The PDK used here is ASAP7 with modified .lib files: the timing, capacitance and power values were changed, while the .lef, .gds and wire RC files are unchanged. All results below are for the modified .lib, and differ from what the original PDK gives.

--- config.mk ---
export PLATFORM = asap7
export DESIGN_NAME = egress_pri_scheduler
export DESIGN_NICKNAME = d
export VERILOG_FILES = /design/src/rtl/egress_pri_scheduler.sv
export SDC_FILE = /design/constraint.sdc
export NUM_CORES = 1
export LEC_CHECK = 0
export BC_NLDM_LIB_FILES = /design/modified/asap7sc7p5t_AO_RVT_FF_nldm_211120.lib /design/modified/asap7sc7p5t_INVBUF_RVT_FF_nldm_220122.lib /design/modified/asap7sc7p5t_OA_RVT_FF_nldm_211120.lib /design/modified/asap7sc7p5t_SIMPLE_RVT_FF_nldm_211120.lib /design/modified/asap7sc7p5t_SEQ_RVT_FF_nldm_220123.lib
export BUFFER_PORTS_ARGS = -buffer_cell BUFx2_ASAP7_75t_R
export CAP_MARGIN = 40
export CORE_ASPECT_RATIO = 0.75
export CORE_UTILIZATION = 40
export CORNER = BC
export CTS_CLUSTER_SIZE = 8
export DETAILED_ROUTE_END_ITERATION = 7
export PLACE_DENSITY_LB_ADDON = 0.25
export SLEW_MARGIN = 0
export SYNTH_ARGS = -nofsm -noshare
export SYNTH_HDL_FRONTEND = slang
export SYNTH_SLANG_ARGS = --single-unit
--- constraint.sdc ---
# times in ps, capacitances in fF
create_clock -name clk -period 193 [get_ports clk]
set_input_delay 9.65 -clock clk [delete_from_list [all_inputs] [get_ports clk]]
set_output_delay 9.65 -clock clk [all_outputs]
set_load 1 [all_outputs]
--- src/rtl/egress_pri_scheduler.sv ---
// egress_pri_scheduler
//   Per-output-port packet scheduler. Chooses which priority queue sends its
//   next packet from queue occupancy and per-priority downstream ready, then
//   holds that grant from request until the EOP beat of the packet.
//
//   Selection policy:
//     EGRESS_WRR_EN undefined : strict priority, highest eligible index wins.
//     EGRESS_WRR_EN defined   : weighted round robin using cfg_weight credits,
//                               falling back to strict priority when every
//                               eligible queue has weight 0.
//
//   Ports
//     clk, rst_n   core clock, asynchronous active-low reset
//     q_nonempty   per-priority: queue holds at least one complete packet
//     ready        per-priority: downstream accepts that priority
//     deq_req      dequeue request to the queue manager (registered)
//     deq_pri      priority being requested / served (registered)
//     deq_ack      one-cycle accept pulse from the queue manager
//     pkt_vld      beat of the granted packet present this cycle
//     pkt_eop      last beat of the packet (qualified by pkt_vld)
//     busy         scheduler in GRANT or XFER (registered)
//     cfg_weight   WRR weights, priority p at [p*weight_width +: weight_width]
//                  (present only with EGRESS_WRR_EN)
//     len_err      sticky: a packet ran past max_beats
module egress_pri_scheduler #(
  parameter int unsigned num_of_priority = 8,
  parameter int unsigned max_beats       = 64,
  parameter int unsigned weight_width    = 4
) (
  input  logic                                   clk,
  input  logic                                   rst_n,
  input  logic [num_of_priority-1:0]             q_nonempty,
  input  logic [num_of_priority-1:0]             ready,
  output logic                                   deq_req,
  output logic [$clog2(num_of_priority)-1:0]     deq_pri,
  input  logic                                   deq_ack,
  input  logic                                   pkt_vld,
  input  logic                                   pkt_eop,
  output logic                                   busy,
`ifdef EGRESS_WRR_EN
  input  logic [num_of_priority*weight_width-1:0] cfg_weight,
`endif
  output logic                                   len_err
);

  localparam int unsigned pri_w = $clog2(num_of_priority);
  localparam int unsigned cnt_w = $clog2(max_beats + 1);

  typedef enum logic [1:0] {
    ST_IDLE  = 2'd0,
    ST_GRANT = 2'd1,
    ST_XFER  = 2'd2
  } state_t;

  state_t                   state;
  state_t                   state_nxt;
  logic [num_of_priority-1:0] eligible;
  logic [pri_w-1:0]         strict_pri;
  logic [pri_w-1:0]         sel_pri;
  logic [cnt_w-1:0]         beat_cnt;
  logic [cnt_w-1:0]         beat_cnt_nxt;
  logic                     deq_req_nxt;
  logic [pri_w-1:0]         deq_pri_nxt;
  logic                     busy_nxt;
  logic                     len_err_nxt;

  // Only looked at while IDLE; a grant is never retracted afterwards.
  assign eligible = q_nonempty & ready;

  // Highest eligible index.
  always_comb begin
    strict_pri = '0;
    for (int unsigned p = 0; p < num_of_priority; p++) begin
      if (eligible[p]) strict_pri = pri_w'(p);
    end
  end

`ifdef EGRESS_WRR_EN
  logic [weight_width-1:0]    credit_q   [num_of_priority];
  logic [weight_width-1:0]    credit_eff [num_of_priority];
  logic [weight_width-1:0]    credit_nxt [num_of_priority];
  logic [pri_w-1:0]           rr_ptr;
  logic [pri_w-1:0]           rr_ptr_nxt;
  logic [num_of_priority-1:0] has_credit;
  logic [num_of_priority-1:0] cand;
  logic                       reload;
  logic                       wrr_found;
  logic [pri_w-1:0]           wrr_pri;
  int unsigned                idx;

  // Credits are reloaded from cfg_weight when no eligible queue has credit
  // left; the search then runs on the reloaded values in the same cycle.
  always_comb begin
    has_credit = '0;
    for (int unsigned p = 0; p < num_of_priority; p++) begin
      has_credit[p] = eligible[p] & (credit_q[p] != '0);
    end
    reload = (has_credit == '0);
    for (int unsigned p = 0; p < num_of_priority; p++) begin
      credit_eff[p] = reload ? cfg_weight[p*weight_width +: weight_width] : credit_q[p];
    end
    cand = '0;
    for (int unsigned p = 0; p < num_of_priority; p++) begin
      cand[p] = eligible[p] & (credit_eff[p] != '0);
    end
    wrr_found = 1'b0;
    wrr_pri   = '0;
    idx       = 0;
    for (int unsigned k = 0; k < num_of_priority; k++) begin
      idx = (32'(rr_ptr) + k) % num_of_priority;
      if (!wrr_found && cand[pri_w'(idx)]) begin
        wrr_found = 1'b1;
        wrr_pri   = pri_w'(idx);
      end
    end
  end

  // All-zero-weight eligible set falls back to strict priority.
  always_comb begin
    sel_pri = wrr_found ? wrr_pri : strict_pri;
  end

  // Credit / pointer update on each IDLE selection.
  always_comb begin
    credit_nxt = credit_q;
    rr_ptr_nxt = rr_ptr;
    if ((state == ST_IDLE) && (eligible != '0)) begin
      credit_nxt = credit_eff;
      if (wrr_found) begin
        credit_nxt[wrr_pri] = credit_eff[wrr_pri] - weight_width'(1);
        rr_ptr_nxt = (wrr_pri == pri_w'(num_of_priority - 1)) ? '0 : wrr_pri + pri_w'(1);
      end
    end
  end

  // WRR state registers.
  always_ff @(posedge clk or negedge rst_n) begin
    if (!rst_n) begin
      rr_ptr <= '0;
      for (int unsigned p = 0; p < num_of_priority; p++) credit_q[p] <= '0;
    end else begin
      rr_ptr   <= rr_ptr_nxt;
      credit_q <= credit_nxt;
    end
  end
`else
  always_comb begin
    sel_pri = strict_pri;
  end
`endif

  // State register.
  always_ff @(posedge clk or negedge rst_n) begin
    if (!rst_n) state <= ST_IDLE;
    else        state <= state_nxt;
  end

  // Next-state logic.
  always_comb begin
    state_nxt = state;
    case (state)
      ST_IDLE:  if (eligible != '0)     state_nxt = ST_GRANT;
      ST_GRANT: if (deq_ack)            state_nxt = ST_XFER;
      ST_XFER:  if (pkt_vld && pkt_eop) state_nxt = ST_IDLE;
      default:                          state_nxt = ST_IDLE;
    endcase
  end

  // Next values of the registered outputs and beat counter.
  always_comb begin
    deq_req_nxt  = deq_req;
    deq_pri_nxt  = deq_pri;
    len_err_nxt  = len_err;
    beat_cnt_nxt = beat_cnt;
    busy_nxt     = (state_nxt != ST_IDLE);
    case (state)
      ST_IDLE: begin
        if (eligible != '0) begin
          deq_req_nxt = 1'b1;
          deq_pri_nxt = sel_pri;
        end
      end
      ST_GRANT: begin
        if (deq_ack) begin
          deq_req_nxt  = 1'b0;
          beat_cnt_nxt = '0;
        end
      end
      ST_XFER: begin
        // Counter saturates; a further non-EOP beat marks an overlong packet.
        if (pkt_vld) begin
          if (beat_cnt == cnt_w'(max_beats)) begin
            if (!pkt_eop) len_err_nxt = 1'b1;
          end else begin
            beat_cnt_nxt = beat_cnt + cnt_w'(1);
          end
        end
      end
      default: begin
        deq_req_nxt = 1'b0;
      end
    endcase
  end

  // Output and counter registers.
  always_ff @(posedge clk or negedge rst_n) begin
    if (!rst_n) begin
      deq_req  <= 1'b0;
      deq_pri  <= '0;
      busy     <= 1'b0;
      len_err  <= 1'b0;
      beat_cnt <= '0;
    end else begin
      deq_req  <= deq_req_nxt;
      deq_pri  <= deq_pri_nxt;
      busy     <= busy_nxt;
      len_err  <= len_err_nxt;
      beat_cnt <= beat_cnt_nxt;
    end
  end

endmodule

--- asap7_excerpts/config.mk ---
# Some lines of asap7/config.mk
# A value set with ?= is a default, which the design's own settings replace.
export DONT_USE_CELLS          = *x1p*_ASAP7* *xp*_ASAP7*
export DONT_USE_CELLS          += SDF* ICG*
export MIN_ROUTING_LAYER       ?= M2
export MIN_CLK_ROUTING_LAYER   ?= M4
export MAX_ROUTING_LAYER       ?= M7
--- asap7_excerpts/tech.lef ---
# Some lines of asap7/lef/asap7_tech_1x_201209.lef
LAYER M1
  TYPE ROUTING ;
  DIRECTION VERTICAL ;
  PITCH 0.036 ;
  WIDTH 0.018 ;
END M1
LAYER M2
  TYPE ROUTING ;
  DIRECTION HORIZONTAL ;
  WIDTH 0.018 ;
  PITCH 0.045 0.036 ;
END M2
LAYER M3
  TYPE ROUTING ;
  DIRECTION VERTICAL ;
  PITCH 0.036 ;
  WIDTH 0.018 ;
END M3
LAYER M4
  TYPE ROUTING ;
  DIRECTION HORIZONTAL ;
  PITCH 0.048 ;
  WIDTH 0.024 ;
END M4
LAYER M5
  TYPE ROUTING ;
  DIRECTION VERTICAL ;
  PITCH 0.048 ;
  WIDTH 0.024 ;
END M5
LAYER M6
  TYPE ROUTING ;
  DIRECTION HORIZONTAL ;
  PITCH 0.064 ;
  WIDTH 0.032 ;
END M6
LAYER M7
  TYPE ROUTING ;
  DIRECTION VERTICAL ;
  PITCH 0.064 ;
  WIDTH 0.032 ;
  TYPE ROUTING ;
  DIRECTION VERTICAL ;
END M7
# Some lines of asap7/lef/asap7sc7p5t_28_R_1x_220121a.lef
SITE asap7sc7p5t
  CLASS CORE ;
  SIZE 0.054 BY 0.270 ;
END asap7sc7p5t
--- asap7_excerpts/setRC.tcl ---
# Some lines of asap7/setRC.tcl
# Resistance in kohm and capacitance in fF, per um of wire. Final timing uses extracted values instead.
set_layer_rc -layer M2 -resistance 4.62311E-02 -capacitance 1.84542E-01
set_layer_rc -layer M3 -resistance 3.63251E-02 -capacitance 1.53955E-01
set_layer_rc -layer M4 -resistance 2.03083E-02 -capacitance 1.89434E-01
set_layer_rc -layer M5 -resistance 1.93005E-02 -capacitance 1.71593E-01
set_layer_rc -layer M6 -resistance 1.18619E-02 -capacitance 1.76146E-01
set_layer_rc -layer M7 -resistance 1.25311E-02 -capacitance 1.47030E-01
set_wire_rc -signal -resistance 3.23151E-02 -capacitance 1.73323E-01
set_wire_rc -clock -resistance 5.13971E-02 -capacitance 1.44549E-01
--- asap7_excerpts/modified/cells.lib ---
/* modified .lib (not the original values) */
/* An excerpt, not the whole library; the values are the modified ones that the flow read. Cells:
   for some kinds of gate, the type with the most instances after synthesis of run 1. It also covers
   part of the worst setup path after layout of run 1. Some of that path's arcs have their delay
   table, with only the index points near the path's slews and loads. Where several tables fit an
   arc's edges, the slowest sets its delay; tables that set no delay on this path are left out.
   Further tables are examples, with their first few index points only. Units and nominal
   conditions, the same in each file, are given once. Other cells, attributes and tables are
   omitted. */
/* /design/modified/asap7sc7p5t_AO_RVT_FF_nldm_211120.lib (modified) */
library (asap7sc7p5t_AO_RVT_FF_nldm_211120) {
  delay_model : table_lookup;
  capacitive_load_unit (1,ff);
  leakage_power_unit : "1pW";
  time_unit : "1ps";
  voltage_unit : "1V";
  nom_voltage : 0.77;
  lu_table_template (delay_template_7x7_x1) {
    variable_1 : input_net_transition;
    variable_2 : total_output_net_capacitance;
  }
  cell (AO21x1_ASAP7_75t_R) {
    area : 0.08748;
    leakage_power () {
      value : 125.483;
    }
    pin (Y) {
      direction : output;
      function : "(A1 * A2) + (B)";
    }
    pin (A1) {
      direction : input;
      capacitance : 0.899012;
      rise_capacitance : 0.899012;
      fall_capacitance : 0.886816;
    }
    pin (A2) {
      direction : input;
      capacitance : 0.919551;
      rise_capacitance : 0.919551;
      fall_capacitance : 0.919301;
    }
    pin (B) {
      direction : input;
      capacitance : 0.919971;
      rise_capacitance : 0.908886;
      fall_capacitance : 0.919971;
    }
  }
  cell (AO32x1_ASAP7_75t_R) {
    area : 0.11664;
    pin (Y) {
      direction : output;
      function : "(A1 * A2 * A3) + (B1 * B2)";
      timing () {
        related_pin : "B2";
        timing_sense : positive_unate;
        timing_type : combinational;
        when : "(A1 * A2 * !A3 * B1)";
        cell_fall (delay_template_7x7_x1) {
          index_1 ("20, 40, 80");
          index_2 ("2.88, 5.76");
          values ( \
            "27.6068, 33.8361", \
            "32.7743, 38.9644", \
            "40.1256, 46.469" \
          );
        }
      }
    }
    pin (A1) {
      direction : input;
      capacitance : 0.806103;
      rise_capacitance : 0.798998;
      fall_capacitance : 0.806103;
    }
    pin (A2) {
      direction : input;
      capacitance : 0.681119;
      rise_capacitance : 0.681119;
      fall_capacitance : 0.676263;
    }
    pin (A3) {
      direction : input;
      capacitance : 0.7503;
      rise_capacitance : 0.7503;
      fall_capacitance : 0.745056;
    }
    pin (B1) {
      direction : input;
      capacitance : 0.704568;
      rise_capacitance : 0.703481;
      fall_capacitance : 0.704568;
    }
    pin (B2) {
      direction : input;
      capacitance : 0.642479;
      rise_capacitance : 0.642479;
      fall_capacitance : 0.635035;
    }
  }
}
/* /design/modified/asap7sc7p5t_INVBUF_RVT_FF_nldm_220122.lib (modified) */
library (asap7sc7p5t_INVBUF_RVT_FF_nldm_211120) {
  lu_table_template (delay_template_7x7_x1) {
    variable_1 : input_net_transition;
    variable_2 : total_output_net_capacitance;
  }
  cell (BUFx6f_ASAP7_75t_R) {
    area : 0.1458;
    leakage_power () {
      value : 221.791;
    }
    pin (Y) {
      direction : output;
      function : "A";
      timing () {
        related_pin : "A";
        timing_sense : positive_unate;
        timing_type : combinational;
        cell_rise (delay_template_7x7_x1) {
          index_1 ("5, 10");
          index_2 ("2.88, 5.76");
          values ( \
            "13.9745, 16.0979", \
            "15.944, 18.0566" \
          );
        }
      }
    }
    pin (A) {
      direction : input;
      capacitance : 1.62646;
      rise_capacitance : 1.62646;
      fall_capacitance : 1.62214;
    }
  }
  cell (INVx1_ASAP7_75t_R) {
    area : 0.04374;
    leakage_power () {
      value : 42.7272;
    }
    pin (Y) {
      direction : output;
      function : "!A";
    }
    pin (A) {
      direction : input;
      capacitance : 0.738413;
      rise_capacitance : 0.738372;
      fall_capacitance : 0.738413;
    }
  }
  cell (INVx3_ASAP7_75t_R) {
    area : 0.0729;
    pin (Y) {
      direction : output;
      function : "!A";
      timing () {
        related_pin : "A";
        timing_sense : negative_unate;
        timing_type : combinational;
        cell_fall (delay_template_7x7_x1) {
          index_1 ("20, 40, 80");
          index_2 ("1.44, 2.88, 5.76");
          values ( \
            "6.42221, 8.73125, 12.2636", \
            "7.96844, 10.9992, 15.7546", \
            "9.71144, 13.7547, 20.1222" \
          );
        }
      }
    }
    pin (A) {
      direction : input;
      capacitance : 2.11621;
      rise_capacitance : 2.11536;
      fall_capacitance : 2.11621;
    }
  }
}
/* /design/modified/asap7sc7p5t_OA_RVT_FF_nldm_211120.lib (modified) */
library (asap7sc7p5t_OA_RVT_FF_nldm_211120) {
  lu_table_template (delay_template_7x7_x1) {
    variable_1 : input_net_transition;
    variable_2 : total_output_net_capacitance;
  }
  cell (OAI21x1_ASAP7_75t_R) {
    area : 0.11664;
    leakage_power () {
      value : 94.3218;
    }
    pin (Y) {
      direction : output;
      function : "(!A1 * !A2) + (!B)";
      timing () {
        related_pin : "A1";
        timing_sense : negative_unate;
        timing_type : combinational;
        cell_rise (delay_template_7x7_x1) {
          index_1 ("10, 20, 40");
          index_2 ("0.72, 1.44");
          values ( \
            "9.22082, 11.1256", \
            "11.7583, 14.1142", \
            "15.2088, 18.2732" \
          );
        }
      }
    }
    pin (A1) {
      direction : input;
      capacitance : 1.17725;
      rise_capacitance : 1.17725;
      fall_capacitance : 1.16367;
    }
    pin (A2) {
      direction : input;
      capacitance : 1.02497;
      rise_capacitance : 1.02373;
      fall_capacitance : 1.02497;
    }
    pin (B) {
      direction : input;
      capacitance : 1.30995;
      rise_capacitance : 1.30936;
      fall_capacitance : 1.30995;
    }
  }
}
/* /design/modified/asap7sc7p5t_SIMPLE_RVT_FF_nldm_211120.lib (modified) */
library (asap7sc7p5t_SIMPLE_RVT_FF_nldm_250407) {
  lu_table_template (delay_template_7x7) {
    variable_1 : input_net_transition;
    variable_2 : total_output_net_capacitance;
  }
  power_lut_template (power_template_7x7) {
    variable_1 : input_transition_time;
    variable_2 : total_output_net_capacitance;
  }
  cell (AND2x2_ASAP7_75t_R) {
    area : 0.08748;
    cell_leakage_power : 170.898;
    leakage_power () {
      value : 170.898;
    }
    pin (Y) {
      direction : output;
      function : "(A * B)";
      timing () {
        related_pin : "A";
        timing_sense : positive_unate;
        timing_type : combinational;
        cell_rise (delay_template_7x7) {
          index_1 ("5, 10");
          index_2 ("1.44, 2.88");
          values ( \
            "13.7802, 16.1398", \
            "14.7, 17.0573" \
          );
        }
      }
    }
    pin (A) {
      direction : input;
      capacitance : 0.661667;
      rise_capacitance : 0.661667;
      fall_capacitance : 0.648456;
    }
    pin (B) {
      direction : input;
      capacitance : 0.675103;
      rise_capacitance : 0.674083;
      fall_capacitance : 0.675103;
    }
  }
  cell (NAND2x1_ASAP7_75t_R) {
    area : 0.08748;
    cell_leakage_power : 73.753;
    leakage_power () {
      value : 73.753;
    }
    pin (Y) {
      direction : output;
      function : "(!A) + (!B)";
      timing () {
        related_pin : "A";
        timing_sense : negative_unate;
        timing_type : combinational;
        cell_rise (delay_template_7x7) {
          index_1 ("5, 10, 20");
          index_2 ("0.72, 1.44");
          values ( \
            "6.4366, 8.09848", \
            "7.797, 9.46881", \
            "10.2043, 12.1934" \
          );
        }
      }
      internal_power () {
        related_pin : "B";
        rise_power (power_template_7x7) {
          index_1 ("5, 10");
          index_2 ("0.72, 1.44");
          values ( \
            "0.269352, 0.294488", \
            "0.245665, 0.267473" \
          );
        }
      }
    }
    pin (A) {
      direction : input;
      capacitance : 1.54294;
      rise_capacitance : 1.54294;
      fall_capacitance : 1.49479;
    }
    pin (B) {
      direction : input;
      capacitance : 1.54519;
      rise_capacitance : 1.54288;
      fall_capacitance : 1.54519;
    }
  }
  cell (OR3x1_ASAP7_75t_R) {
    area : 0.08748;
    cell_leakage_power : 66.9822;
    leakage_power () {
      value : 66.9822;
    }
    pin (Y) {
      direction : output;
      function : "(A) + (B) + (C)";
      timing () {
        related_pin : "A";
        timing_sense : positive_unate;
        timing_type : combinational;
        cell_fall (delay_template_7x7) {
          index_1 ("10, 20, 40");
          index_2 ("5.76, 11.52");
          values ( \
            "31.0948, 43.8121", \
            "33.745, 46.4648", \
            "38.2092, 50.9999" \
          );
        }
      }
      internal_power () {
        related_pin : "C";
        rise_power (power_template_7x7) {
          index_1 ("5, 10");
          index_2 ("0.72, 1.44");
          values ( \
            "0.356797, 0.368473", \
            "0.347915, 0.3572" \
          );
        }
      }
    }
    pin (A) {
      direction : input;
      capacitance : 0.830193;
      rise_capacitance : 0.830193;
      fall_capacitance : 0.828633;
    }
    pin (B) {
      direction : input;
      capacitance : 0.778747;
      rise_capacitance : 0.763854;
      fall_capacitance : 0.778747;
    }
    pin (C) {
      direction : input;
      capacitance : 0.82076;
      rise_capacitance : 0.804117;
      fall_capacitance : 0.82076;
    }
  }
  cell (TIEHIx1_ASAP7_75t_R) {
    area : 0.04374;
    cell_leakage_power : 0.873494;
    leakage_power () {
      value : 0.873494;
    }
    pin (H) {
      direction : output;
      function : "1";
    }
  }
  cell (XNOR2x2_ASAP7_75t_R) {
    area : 0.16038;
    cell_leakage_power : 163.627;
    leakage_power () {
      value : 163.627;
    }
    pin (Y) {
      direction : output;
      function : "(A * B) + (!A * !B)";
      timing () {
        related_pin : "A";
        timing_sense : non_unate;
        timing_type : combinational;
        cell_rise (delay_template_7x7) {
          index_1 ("5, 10, 20");
          index_2 ("1.44, 2.88");
          values ( \
            "17.0029, 18.8622", \
            "17.9504, 19.8141", \
            "19.6086, 21.4699" \
          );
        }
      }
    }
    pin (A) {
      direction : input;
      capacitance : 1.5476;
      rise_capacitance : 1.53844;
      fall_capacitance : 1.5476;
    }
    pin (B) {
      direction : input;
      capacitance : 1.45051;
      rise_capacitance : 1.45051;
      fall_capacitance : 1.31305;
    }
  }
}
/* /design/modified/asap7sc7p5t_SEQ_RVT_FF_nldm_220123.lib (modified) */
library (asap7sc7p5t_SEQ_RVT_FF_nldm_220123) {
  lu_table_template (delay_template_7x7) {
    variable_1 : input_net_transition;
    variable_2 : total_output_net_capacitance;
  }
  power_lut_template (passive_power_template_7x1) {
    variable_1 : input_transition_time;
  }
  cell (DFFASRHQNx1_ASAP7_75t_R) {
    area : 0.37908;
    leakage_power () {
      value : 205.925;
    }
    pin (QN) {
      direction : output;
      function : "IQN";
      timing () {
        related_pin : "CLK";
        timing_sense : non_unate;
        timing_type : rising_edge;
        cell_rise (delay_template_7x7) {
          index_1 ("20, 40");
          index_2 ("2.88, 5.76");
          values ( \
            "38.4112, 45.7673", \
            "41.3967, 48.7523" \
          );
        }
      }
    }
    pin (CLK) {
      direction : input;
      capacitance : 0.52831;
      rise_capacitance : 0.52831;
      fall_capacitance : 0.528106;
      internal_power () {
        when : "(!D * !RESETN * !SETN * !QN)";
        rise_power (passive_power_template_7x1) {
          index_1 ("5, 10");
          values ( \
            "0.37464, 0.369219" \
          );
        }
      }
    }
    pin (D) {
      direction : input;
      capacitance : 0.6546;
      rise_capacitance : 0.6546;
      fall_capacitance : 0.651537;
    }
    pin (RESETN) {
      direction : input;
      capacitance : 0.843054;
      rise_capacitance : 0.843054;
      fall_capacitance : 0.840318;
    }
    pin (SETN) {
      direction : input;
      capacitance : 1.22268;
      rise_capacitance : 1.22022;
      fall_capacitance : 1.22268;
    }
    ff (IQN,IQNN) {
      clear : "!SETN";
      clocked_on : "CLK";
      next_state : "!D";
      preset : "!RESETN";
    }
  }
}
Results with the modified .lib:
==> Word-level counts from Yosys, hierarchy flattened <==
Cells that the tools add are included.
{ "word_totals": {"ff_bits": 15, "in_bits": 21, "out_inout_bits": 6, "elab_cells": 44} }
{ "op_classes": {"addsub": 1, "eq_ne": 7, "n_mux": 18, "bitwise_logic": 3, "reduce_logical": 9} }
{ "op_table": {"columns": ["operator", "n"], "rows": [
  ["7-bit 2-to-1 mux", 3],
  ["7-bit case mux with 2 select lines", 1],
  ["3-bit 2-to-1 mux", 4],
  ["2-bit 2-to-1 mux", 5],
  ["8-bit AND", 1],
  ["2-bit != test, second input constant", 4],
  ["4-bit AND reduction", 2],
  ["8-bit nonzero test", 1],
  ["7-bit by 1-bit adder with 7-bit output, second input constant", 1],
  ["7-bit equality test, second input constant", 1],
  ["2-bit case mux with 3 select lines", 1],
  ["2-bit nonzero test", 2],
  ["1-bit 2-to-1 mux", 3],
  ["1-bit case mux with 3 select lines", 1],
  ["3-bit AND reduction", 1],
  ["2-bit by 1-bit equality test with 1-bit output, second input constant", 1],
  ["2-bit equality test, second input constant", 1],
  ["2-bit logical NOT", 1],
  ["1-bit inverter", 2],
  ["2-bit AND reduction", 1],
  ["1-bit logical AND", 1]
]} }

==> Logic depth before layout (Yosys ltp) <==
Gate-level depths: netlist of run 1.
{ "depth": {"depth_word": 8, "ltp_mapped": 6, "ltp_nobuf": 5} }

==> Worst setup path before layout of run 1 <==
Ideal clock, no wire load.
{ "synth_path": {"path_type": "register to register", "from": "register state[1]", "to": "register beat_cnt[2]", "setup_time_ps": 11.2, "t_arrival_ps": 159.8, "t_required_ps": 181.8, "path_slack_ps": 22.0, "stages_incl_launch_ff": 7, "synth_period_minus_slack_ps": 171.0, "cell_sequence": "DFFASRHQNx1 INVx3 OR3x1 BUFx6f AO32x1 OAI21x1 OA211x2"} }
{ "synth_between": {"elab_chain_cells": 3, "word_cells_on_any_way": 8, "cone_classes": "eq/ne: 5; mux: 1; reduce/logical: 2"} }
{ "synth_lines": {"columns": ["item", "line_no", "rtl"], "rows": [
  ["from (decl)", "55", "state_t state;"],
  ["from (signal assigned)", "155", "else state <= state_nxt;"],
  ["2-bit equality test / 2-bit by 1-bit equality test with 1-bit output (equally long branches)", "176", "case (state)"],
  ["2-bit != test (no line) / 2-bit nonzero test (equally long branches)", null, null],
  ["4-bit AND reduction (no line)", null, null],
  ["to (signal assigned)", "218", "beat_cnt <= beat_cnt_nxt;"],
  ["to (decl)", "60", "logic [cnt_w-1:0] beat_cnt;"]
]} }
Parallel ways exist; a longest one is shown, timed or not.
A chain may end at the register's enable or synchronous reset.

==> Worst setup path in the final report of run 1 <==
Same ends and word-level chain as after synthesis.

==> Use of the excerpt's cells after synthesis of run 1 <==
{ "synth_cells_by_type": {"columns": ["cell", "n", "area_um2"], "rows": [
  ["DFFASRHQNx1", 15, 5.686],
  ["INVx1", 13, 0.569],
  ["NAND2x1", 7, 0.612],
  ["OR3x1", 7, 0.612],
  ["AND2x2", 6, 0.525],
  ["AO21x1", 6, 0.525],
  ["OAI21x1", 4, 0.467],
  ["BUFx6f", 3, 0.437],
  ["AO32x1", 3, 0.350],
  ["XNOR2x2", 1, 0.160],
  ["INVx3", 1, 0.073],
  ["TIEHIx1", 1, 0.044],
  ["other types (13)", 24, 2.843],
  ["total", 91, 12.903]
]} }

==> Cell delays on the worst setup path of the routed design of run 1 <==
Extracted parasitics: loads include the wires, and delays are computed at the effective capacitance, not at the whole load.
{ "layout_launch": {"path_type": "register to register", "launch_clk_at_ps": 40.2} }
{ "layout_path_arcs": {"columns": ["cell", "arc", "edges", "wire_delay_in_ps", "in_slew_ps", "fanout", "output_load_fF", "arc_delay_ps"], "rows": [
  ["DFFASRHQNx1", "CLK -> QN", "rise -> rise", 0.0, 22.8, 2, 3.18, 39.5],
  ["INVx3", "A -> Y", "rise -> fall", 0.2, 22.5, 4, 4.33, 10.7],
  ["OR3x1", "A -> Y", "fall -> fall", 0.2, 14.0, 10, 9.86, 40.2],
  ["AO32x1", "B2 -> Y", "fall -> fall", 1.2, 52.5, 4, 4.94, 39.3],
  ["OAI21x1", "A1 -> Y", "fall -> rise", 0.2, 26.2, 1, 0.45, 11.9],
  ["OA211x2", "B -> Y", "rise -> rise", 0.0, 13.5, 1, 0.71, 20.5]
]} }
{ "layout_path_end": {"t_arrival_ps": 204.2, "t_required_ps": 224.3, "path_slack_ps": 20.0} }

Results with the modified .lib:
==> flow_summary.json, run 1 <==
{
  "status": "complete, no violations",
  "num_vias": 981,
  "fin_setup_tns_ps": 0,
  "yosys.area_share.simple": 0.2136,
  "synth_common_cells": "DFFASRHQNx1 (15), INVx1 (13), NAND2x1 (7), OR3x1 (7)",
  "grt_usage": 0.05115,
  "yosys-top-cells-area": "DFFASRHQNx1 (44%), NAND2x1 (4.7%), OR3x1 (4.7%)",
  "drc_errors": 0,
  "relSlewSlack": 0.8052,
  "area_growth_pct": 32.55,
  "slew_violations": 0,
  "crit_type": "flop to flop",
  "syn-cell-area_um2": 12.90,
  "synth_warnings": 1,
  "setup_viol": 0,
  "diodes": 0,
  "syn-instance-count": 91,
  "initial_utilization": 0.4338,
  "period_needed_ps": 173.0,
  "rrSetupSlack_ps": 20,
  "core-area_um2": 29.74,
  "die_area_um2": 59.21,
  "yosysTopAreaCellShare": 0.4407,
  "synth_most_common_cell": "DFFASRHQNx1",
  "antenna_left": 0,
  "gp_congestion": 0.4908,
  "drive_above_1_share": 0.3846,
  "postRouteWirelength_um": 233,
  "arrival_ps": 204,
  "synthXorXnorAreaFrac": 0.02486,
  "timing.final.crit_share": 0.8962,
  "cts.clk_slew.worst_paths_ps": 24,
  "post_cts_resized": 0,
  "cts_tree": "built",
  "clkLatencyLatePin_ps": 41,
  "cp-start-kind": "flop",
  "cap_violations": 0,
  "hold_path.class": "primary input to flop",
  "cts_buffer_depth": 2,
  "io_pins": 27,
  "fin_nets": 165,
  "htree_num_levels": 1,
  "ir_drop_v": 0.007473,
  "power.density_nw_per_um2": 30240,
  "vias_per_cell": 5.542,
  "drt-initial-drc-count": 12,
  "port_buffers": 26,
  "finalHoldViolCount": 0,
  "cts-root-buf": "BUFx2",
  "seq_area_frac_synth": 0.4407,
  "tightest_slew_ps": 62.34,
  "crit_required_ps": 224,
  "fmax_ghz": 5.782,
  "place_area_um2": 16.23,
  "first_pass_iters": 2,
  "synth_comb_area_leader": "compound AO/OA/AOI/OAI gates",
  "grt_pass1_wl_um": 392,
  "worst_hold_slack_ps": 1.773,
  "synth_compound_area_frac": 0.2339,
  "synthAdderAreaFrac": 0,
  "grt_remaining_overflow": 0,
  "syn_avg_cell_area_um2": 0.1418,
  "yosysTopAreaCell": "DFFASRHQNx1",
  "ys_seq_elements": 15,
  "grt_pass1_vias": 926,
  "yosysUniqueCellTypes": 25,
  "final_cells": 177,
  "rsz0062_at_grt": "false",
  "rows": 17,
  "dieHeight_um": 6.919,
  "grt_max_degree": 16,
  "dpl.hpwl_um": 195.6,
  "dp.cells": 165,
  "wl_per_cell_um": 1.316,
  "synthArstFlopShare": 1.000,
  "die_w_um": 8.558,
  "skew_ps": 3.078,
  "endpoint_kind": "flop",
  "clkSinkCount": 15,
  "cellLeakagePower_nw": 9.119,
  "cts_buffers": 3,
  "final_area_um2": 17.10,
  "crit_path_max_fanout": 10,
  "ys.flop_type": "DFFASRHQNx1"
}
[logic make-up after synthesis]
group	count (synthesis)
AO/OA/AOI/OAI	26
XOR/XNOR	2
buffers and inverters	17
flip-flops	15
other	1
AND/OR/NAND/NOR	30
[final timing paths]
check                            start          end  cells after the start
min                            pkt_vld      len_err                      3
max in group asynchronous        rst_n   deq_pri[1]                      3
max                           state[1]  beat_cnt[2]                      5
min in group asynchronous        rst_n  beat_cnt[6]                      3
max reg2reg                   state[1]  beat_cnt[2]                      5
min reg2reg                beat_cnt[1]  beat_cnt[1]                      1
[registers in the layout (all words and copies together) (netlist names)]
name,count
state,2
len_err,1
deq_req,1
busy,1
deq_pri,3
beat_cnt,7
[critical path, stage by stage (launching register included)]
cell and delay (ps):
DFFASRHQNx1 39, INVx3 11, OR3x1 40, AO32x1 39, OAI21x1 12, OA211x2 20
[per-stage QoR]
step	power, mW	util	setup WS [ps]
floorplan	0.4063	-	21.99
global placement	0.4446	0.5456	26.82
detailed placement	0.4477	0.5456	22.73
CTS	0.5192	0.5750	19.95
global route	0.5353	0.5750	15.11
finish	0.5172	0.5750	20.04
[layout by cell type (no fill, tap or decap)]
cell type / instances
AND2x2: 6
AND3x1: 3
AND4x1: 1
AND5x1: 1
AO21x1: 6
AO22x1: 4
AO32x1: 3
AOI21x1: 3
AOI22x1: 3
BUFx2: 38
BUFx3: 3
DFFASRHQNx1: 15
INVx1: 13
INVx3: 1
NAND2x1: 7
NAND3x1: 1
OA211x2: 1
OA21x2: 1
OAI21x1: 4
OAI22x1: 1
OR2x2: 3
OR3x1: 7
OR4x1: 1
TIEHIx1: 15
XNOR2x2: 1
XOR2x2: 1
[report_power, final]
group / switching, mW / internal (mW) / total [mW] / leakage (nW)
sequential: 0.0365 / 0.168 / 0.205 / 1.79
clock: 0.0371 / 0.0250 / 0.0621 / 0.148
combinational: 0.140 / 0.110 / 0.250 / 7.18
[layer usage]
layer,part of all wire,GRT usage,wire [µm]
M3,0.42,0.08707,99
M5,0.039,0.02251,9
M4,0.11,0.03129,25
M7,0,0,0
M2,0.42,0.1129,99
M6,0,0,0
[final cells by class]
cell class,count,area [µm²]
Fill cell,164,12.64
Multi-Input combinational cell,58,6.094
Sequential cell,15,5.686
Timing Repair Buffer,37,2.741
Tap cell,34,0.9914
Tie cell,15,0.6561
Inverter,14,0.6415
Clock buffer,4,0.2916
[timing repair]
action / in CTS / in global routing
hold buffers: 8 / 0
endpoints found under the setup margin: 0 / 0
setup buffers: 0 / 0
endpoints found under the hold margin: 18 / 0
No activity file was read; power rests on OpenSTA's default activity.
==> run 2: changes to the inputs <==
HOLD_SLACK_MARGIN = 15.0   (was unset)
Results with the modified .lib:
==> flow_summary.json, run 2 (same netlist as run 1, synthesis figures left out) <==
{
  "cts_buffer_depth": 2,
  "die_area_um2": 59.21,
  "endpoint_kind": "flop",
  "dieHeight_um": 6.919,
  "final_util": 0.6020,
  "final_area_um2": 17.90,
  "io_pins": 27,
  "holdBufCountCts": 19,
  "crit_required_ps": 226,
  "fmax_ghz": 5.740,
  "gp_congestion": 0.4908,
  "drt-initial-drc-count": 14,
  "timing.final.crit_share": 0.9026,
  "ir_drop_v": 0.007420,
  "crit_type": "flop to flop",
  "drive_above_1_share": 0.4286,
  "grt_pass1_wl_um": 424,
  "clkSinkCount": 15,
  "largest_reg_flops": 7,
  "grt_usage": 0.05634,
  "rows": 17,
  "finalHoldViolCount": 0,
  "power_frac_seq": 0.389,
  "period_needed_ps": 174.2,
  "cts_buffers": 3,
  "crit_path_max_fanout": 7,
  "top_register": "beat_cnt",
  "htree_num_levels": 1,
  "vias_per_cell": 5.500,
  "status": "complete, no violations",
  "dp.cells": 165,
  "slew_violations": 0,
  "crit_path_max_incr_delay_ps": 43,
  "final_cells": 188,
  "netSwitchingFraction": 0.4127,
  "num_vias": 1034,
  "place_area_um2": 16.23,
  "cellLeakagePower_nw": 9.540,
  "fin_ws_ps": 18.79,
  "dpl.hpwl_um": 195.6,
  "cts.clk_slew.worst_paths_ps": 24,
  "dp_slack_ps": 22.73,
  "rsz0062_at_grt": "false",
  "combPwrFrac": 0.494,
  "clkLatencyLatePin_ps": 41,
  "die_w_um": 8.558,
  "layout_common_cells": "BUFx2 (49), DFFASRHQNx1 (15), TIEHIx1 (15)",
  "grt_remaining_overflow": 0,
  "crit_buf_inv": 3,
  "cts_tree": "built",
  "hold_path.class": "primary input to flop",
  "arrival_ps": 207,
  "diodes": 0,
  "cap_violations": 0,
  "drc_errors": 0,
  "grt_pass1_vias": 988,
  "clkPwrFrac": 0.118,
  "setup_viol": 0,
  "tightest_slew_ps": 62.31,
  "antenna_left": 0,
  "postRouteWirelength_um": 251,
  "core-area_um2": 29.74,
  "slowest_stage": "DFFASRHQNx1",
  "post_cts_resized": 0,
  "wl_per_cell_um": 1.335,
  "cpLargestDelayFamily": "buffers and inverters",
  "cts-root-buf": "BUFx2",
  "first_pass_iters": 2,
  "top_regs": "beat_cnt: 7 flops, deq_pri: 3 flops, state: 2 flops",
  "power.density_nw_per_um2": 29480,
  "intPower_mw": 0.3100,
  "fin_setup_tns_ps": 0,
  "area_growth_pct": 38.76,
  "rrSetupSlack_ps": 19,
  "layout_commonest_cell": "BUFx2",
  "initial_utilization": 0.4338,
  "port_buffers": 26,
  "skew_ps": 2.969,
  "fin_nets": 176,
  "path_cells": "BUFx3, NAND3x1, AOI21x1, BUFx2, AOI22x1, BUFx2",
  "cp-start-kind": "flop",
  "path_common_cell": "BUFx2",
  "relSlewSlack": 0.8053,
  "grt_max_degree": 16,
  "p_switching_mw": 0.2179,
  "cts_setup_buffers": 0
}
==> run 2: changes by cell type in the layout (fill, tap and decap cells not counted), sizes merged <==
cell	delta
BUF	+11
==> run 2: power groups by stage <==
stage | registers (mW) | logic [mW] | clock network, mW
floorplan | 0.205 | 0.201 | 0
global placement | 0.207 | 0.238 | 0
detailed placement | 0.208 | 0.240 | 0
CTS | 0.205 | 0.260 | 0.0633
global route | 0.207 | 0.273 | 0.0670
finish | 0.205 | 0.261 | 0.0622
==> run 2: metal layers <==
metal  share of wire  routed length (µm)  track usage  vias up
M1                 -                   -            -      424
M2              0.39                  98       0.1135      542
M3              0.46                 115       0.1058       59
M4              0.11                  27      0.03401        9
M5             0.036                   9      0.02469        0
M6                 0                   0            0        0
M7                 0                   0            0        -
==> run 2: cell type report <==
class / instances / area [µm²]
Inverter: 14 / 0.6415
Fill cell: 171 / 11.84
Sequential cell: 15 / 5.686
Tie cell: 15 / 0.6561
Multi-Input combinational cell: 58 / 6.094
Tap cell: 34 / 0.9914
Clock buffer: 4 / 0.2916
Timing Repair Buffer: 48 / 3.543
==> run 2: final timing paths <==
kind	start	to	cells past startpoint
min	pkt_vld	len_err	4
min in group asynchronous	rst_n	beat_cnt[4]	4
min reg2reg	beat_cnt[1]	beat_cnt[1]	1
max in group asynchronous	rst_n	deq_pri[2]	4
max	state[0]	deq_pri[0]	6
max reg2reg	state[0]	deq_pri[0]	6
==> run 2: stage by stage <==
step,total power [mW],hold WS [ps]
2_1_floorplan,0.4063,-3.196
3_3_place_gp,0.4446,27.20
5_1_grt,0.5466,17.21
4_1_cts,0.5283,17.10
6_report,0.5279,18.04
3_5_place_dp,0.4477,27.26
==> run 2: worst min-delay path, cell delays in order <==
cell	delay [ps]
BUFx2	13
BUFx2	18
AND5x1	15
OR2x2	14
==> run 3: changes to the inputs <==
clock period = 222 ps   (was 193 ps; I/O delays follow)
Results with the modified .lib:
==> flow_summary.json, run 3 (same netlist as run 1, synthesis figures left out) <==
{
  "status": "complete, no violations",
  "tightest_slew_ps": 62.47,
  "num_vias": 1012,
  "grt_pass1_wl_um": 410,
  "relSlewSlack": 0.8048,
  "rr_worst_depth": 5,
  "holdPathEnd": "deq_pri[1]",
  "final_area_um2": 17.57,
  "crit_path_max_fanout": 10,
  "cts-root-buf": "BUFx2",
  "area_growth_pct": 36.16,
  "dpl.hpwl_um": 193.6,
  "fin_nets": 172,
  "path_cells": "INVx3, OR3x1, AO32x1, OAI21x1, OA211x2",
  "ir_drop_v": 0.005781,
  "grt_pass1_vias": 967,
  "layout_common_cells": "BUFx2 (48), DFFASRHQNx1 (15), TIEHIx1 (15)",
  "cts_buffer_depth": 2,
  "slowest_stage": "DFFASRHQNx1",
  "drc_errors": 0,
  "finalHoldViolCount": 0,
  "dp.cells": 162,
  "clkSinkCount": 15,
  "die_area_um2": 59.21,
  "rsz0062_at_grt": "false",
  "top_regs": "beat_cnt: 7 flops, deq_pri: 3 flops, state: 2 flops",
  "gp_congestion": 0.4919,
  "crit_required_ps": 253,
  "diodes": 0,
  "period_needed_ps": 187.0,
  "m3_length_um": 106,
  "final_cells": 184,
  "netSwitchingFraction": 0.4173,
  "fmax_ghz": 5.347,
  "fin_setup_tns_ps": 0,
  "drt-initial-drc-count": 53,
  "setup_viol": 0,
  "port_buffers": 26,
  "min_delay_path_depth": 4,
  "combPwrFrac": 0.438,
  "cellLeakagePower_nw": 9.291,
  "cts_tree": "built",
  "p_switching_mw": 0.1854,
  "top_register": "beat_cnt",
  "initial_utilization": 0.4338,
  "regArea_um2": 5.686,
  "finalPower_mw": 0.4443,
  "wl_m4_um": 30,
  "drive_above_1_share": 0.4133,
  "cpLargestDelayFamily": "compound AO/OA/AOI/OAI gates",
  "die_w_um": 8.558,
  "rrSetupSlack_ps": 35,
  "fillers": 163,
  "htree_num_levels": 1,
  "cts.clk_slew.worst_paths_ps": 24,
  "grt_remaining_overflow": 0,
  "layout_commonest_cell": "BUFx2",
  "postRouteWirelength_um": 238,
  "power.density_nw_per_um2": 25290,
  "final_util": 0.5907,
  "cap_violations": 0,
  "reg2reg_to": "beat_cnt[2]",
  "hp-start": "ready[2]",
  "wl_m2_um": 93,
  "skew_ps": 2.754,
  "vias_per_cell": 5.500,
  "io_pins": 27,
  "clkPwrFrac": 0.123,
  "post_cts_resized": 0,
  "core-area_um2": 29.74,
  "power_frac_seq": 0.438,
  "grt_usage": 0.05295,
  "cp-start-kind": "flop",
  "cts_buffers": 3,
  "first_pass_iters": 2,
  "dieHeight_um": 6.919,
  "wl_per_cell_um": 1.293,
  "arrival_ps": 218,
  "timing.final.crit_share": 0.8425,
  "rows": 17,
  "multi_input_area_um2": 6.094,
  "crit_path_max_incr_delay_ps": 49,
  "place_area_um2": 15.97,
  "crit_buf_inv": 1,
  "grt_max_degree": 16,
  "largest_reg_flops": 7,
  "clkLatencyLatePin_ps": 41,
  "crit_type": "flop to flop",
  "intPower_mw": 0.2589,
  "slew_violations": 0,
  "endpoint_kind": "flop",
  "r2r-start": "state[1]",
  "hold_path.class": "primary input to flop",
  "antenna_left": 0
}
## run 3: cell count changes in the layout (fill, tap and decap cells not counted)
cell	delta
BUFx2	-1
BUFx3	-3
## run 3: how the worst max path moves through the flow
stage | from | end | slack [ps] | depth (start not counted)
CTS | state[1] | beat_cnt[2] | 36 | 5
global route | state[1] | beat_cnt[2] | 31 | 5
floorplan | state[1] | beat_cnt[2] | 51 | 6
global placement | state[1] | beat_cnt[2] | 44 | 5
detailed placement | state[1] | beat_cnt[2] | 40 | 5
finish | state[1] | beat_cnt[2] | 35 | 5
## run 3: layout make-up
| type | count | area share |
|---|---|---|
| tie cells | 15 | 0.03734 |
| flip-flops and latches | 15 | 0.3237 |
| repair buffers | 44 | 0.1826 |
| clock buffers | 4 | 0.01660 |
| well taps | 34 | 0.05643 |
| inverters | 14 | 0.03651 |
| multi-input cells | 58 | 0.3469 |
## run 3: per-stage QoR
step | setup WS, ps | hold WS (ps)
floorplan | 50.99 | -1.746
global placement | 43.71 | 28.23
detailed placement | 39.62 | 28.76
CTS | 36.20 | 16.43
global route | 31.26 | 16.75
finish | 34.98 | 16.56
## run 3: what timing repair did
item,4_1_cts,5_1_grt
setup buffers,0,0
hold endpoints to repair,22,0
hold buffers,18,0
endpoints found under the setup margin,0,0
## run 3: worst register-to-register path: stages (launching register included)
cell	delay (ps)
DFFASRHQNx1	49
INVx3	13
OR3x1	41
AO32x1	41
OAI21x1	12
OA211x2	21
## run 3: routing by layer
metal	up-vias	part of all wire	track usage
M3	65	0.45	0.1015
M5	0	0.034	0.02106
M7	-	0	0
M4	11	0.13	0.02245
M1	416	-	-
M6	0	0	0
M2	520	0.39	0.1146
## run 3: power by group through the flow
| stage | Sequential (mW) | Combinational, mW | Clock, mW |
|---|---|---|---|
| final | 0.195 | 0.195 | 0.0548 |
| after global routing | 0.197 | 0.203 | 0.0584 |
| after CTS | 0.194 | 0.195 | 0.0556 |
| after detailed placement | 0.197 | 0.178 | 0 |
| after global placement | 0.196 | 0.176 | 0 |
| after floorplan | 0.179 | 0.175 | 0 |
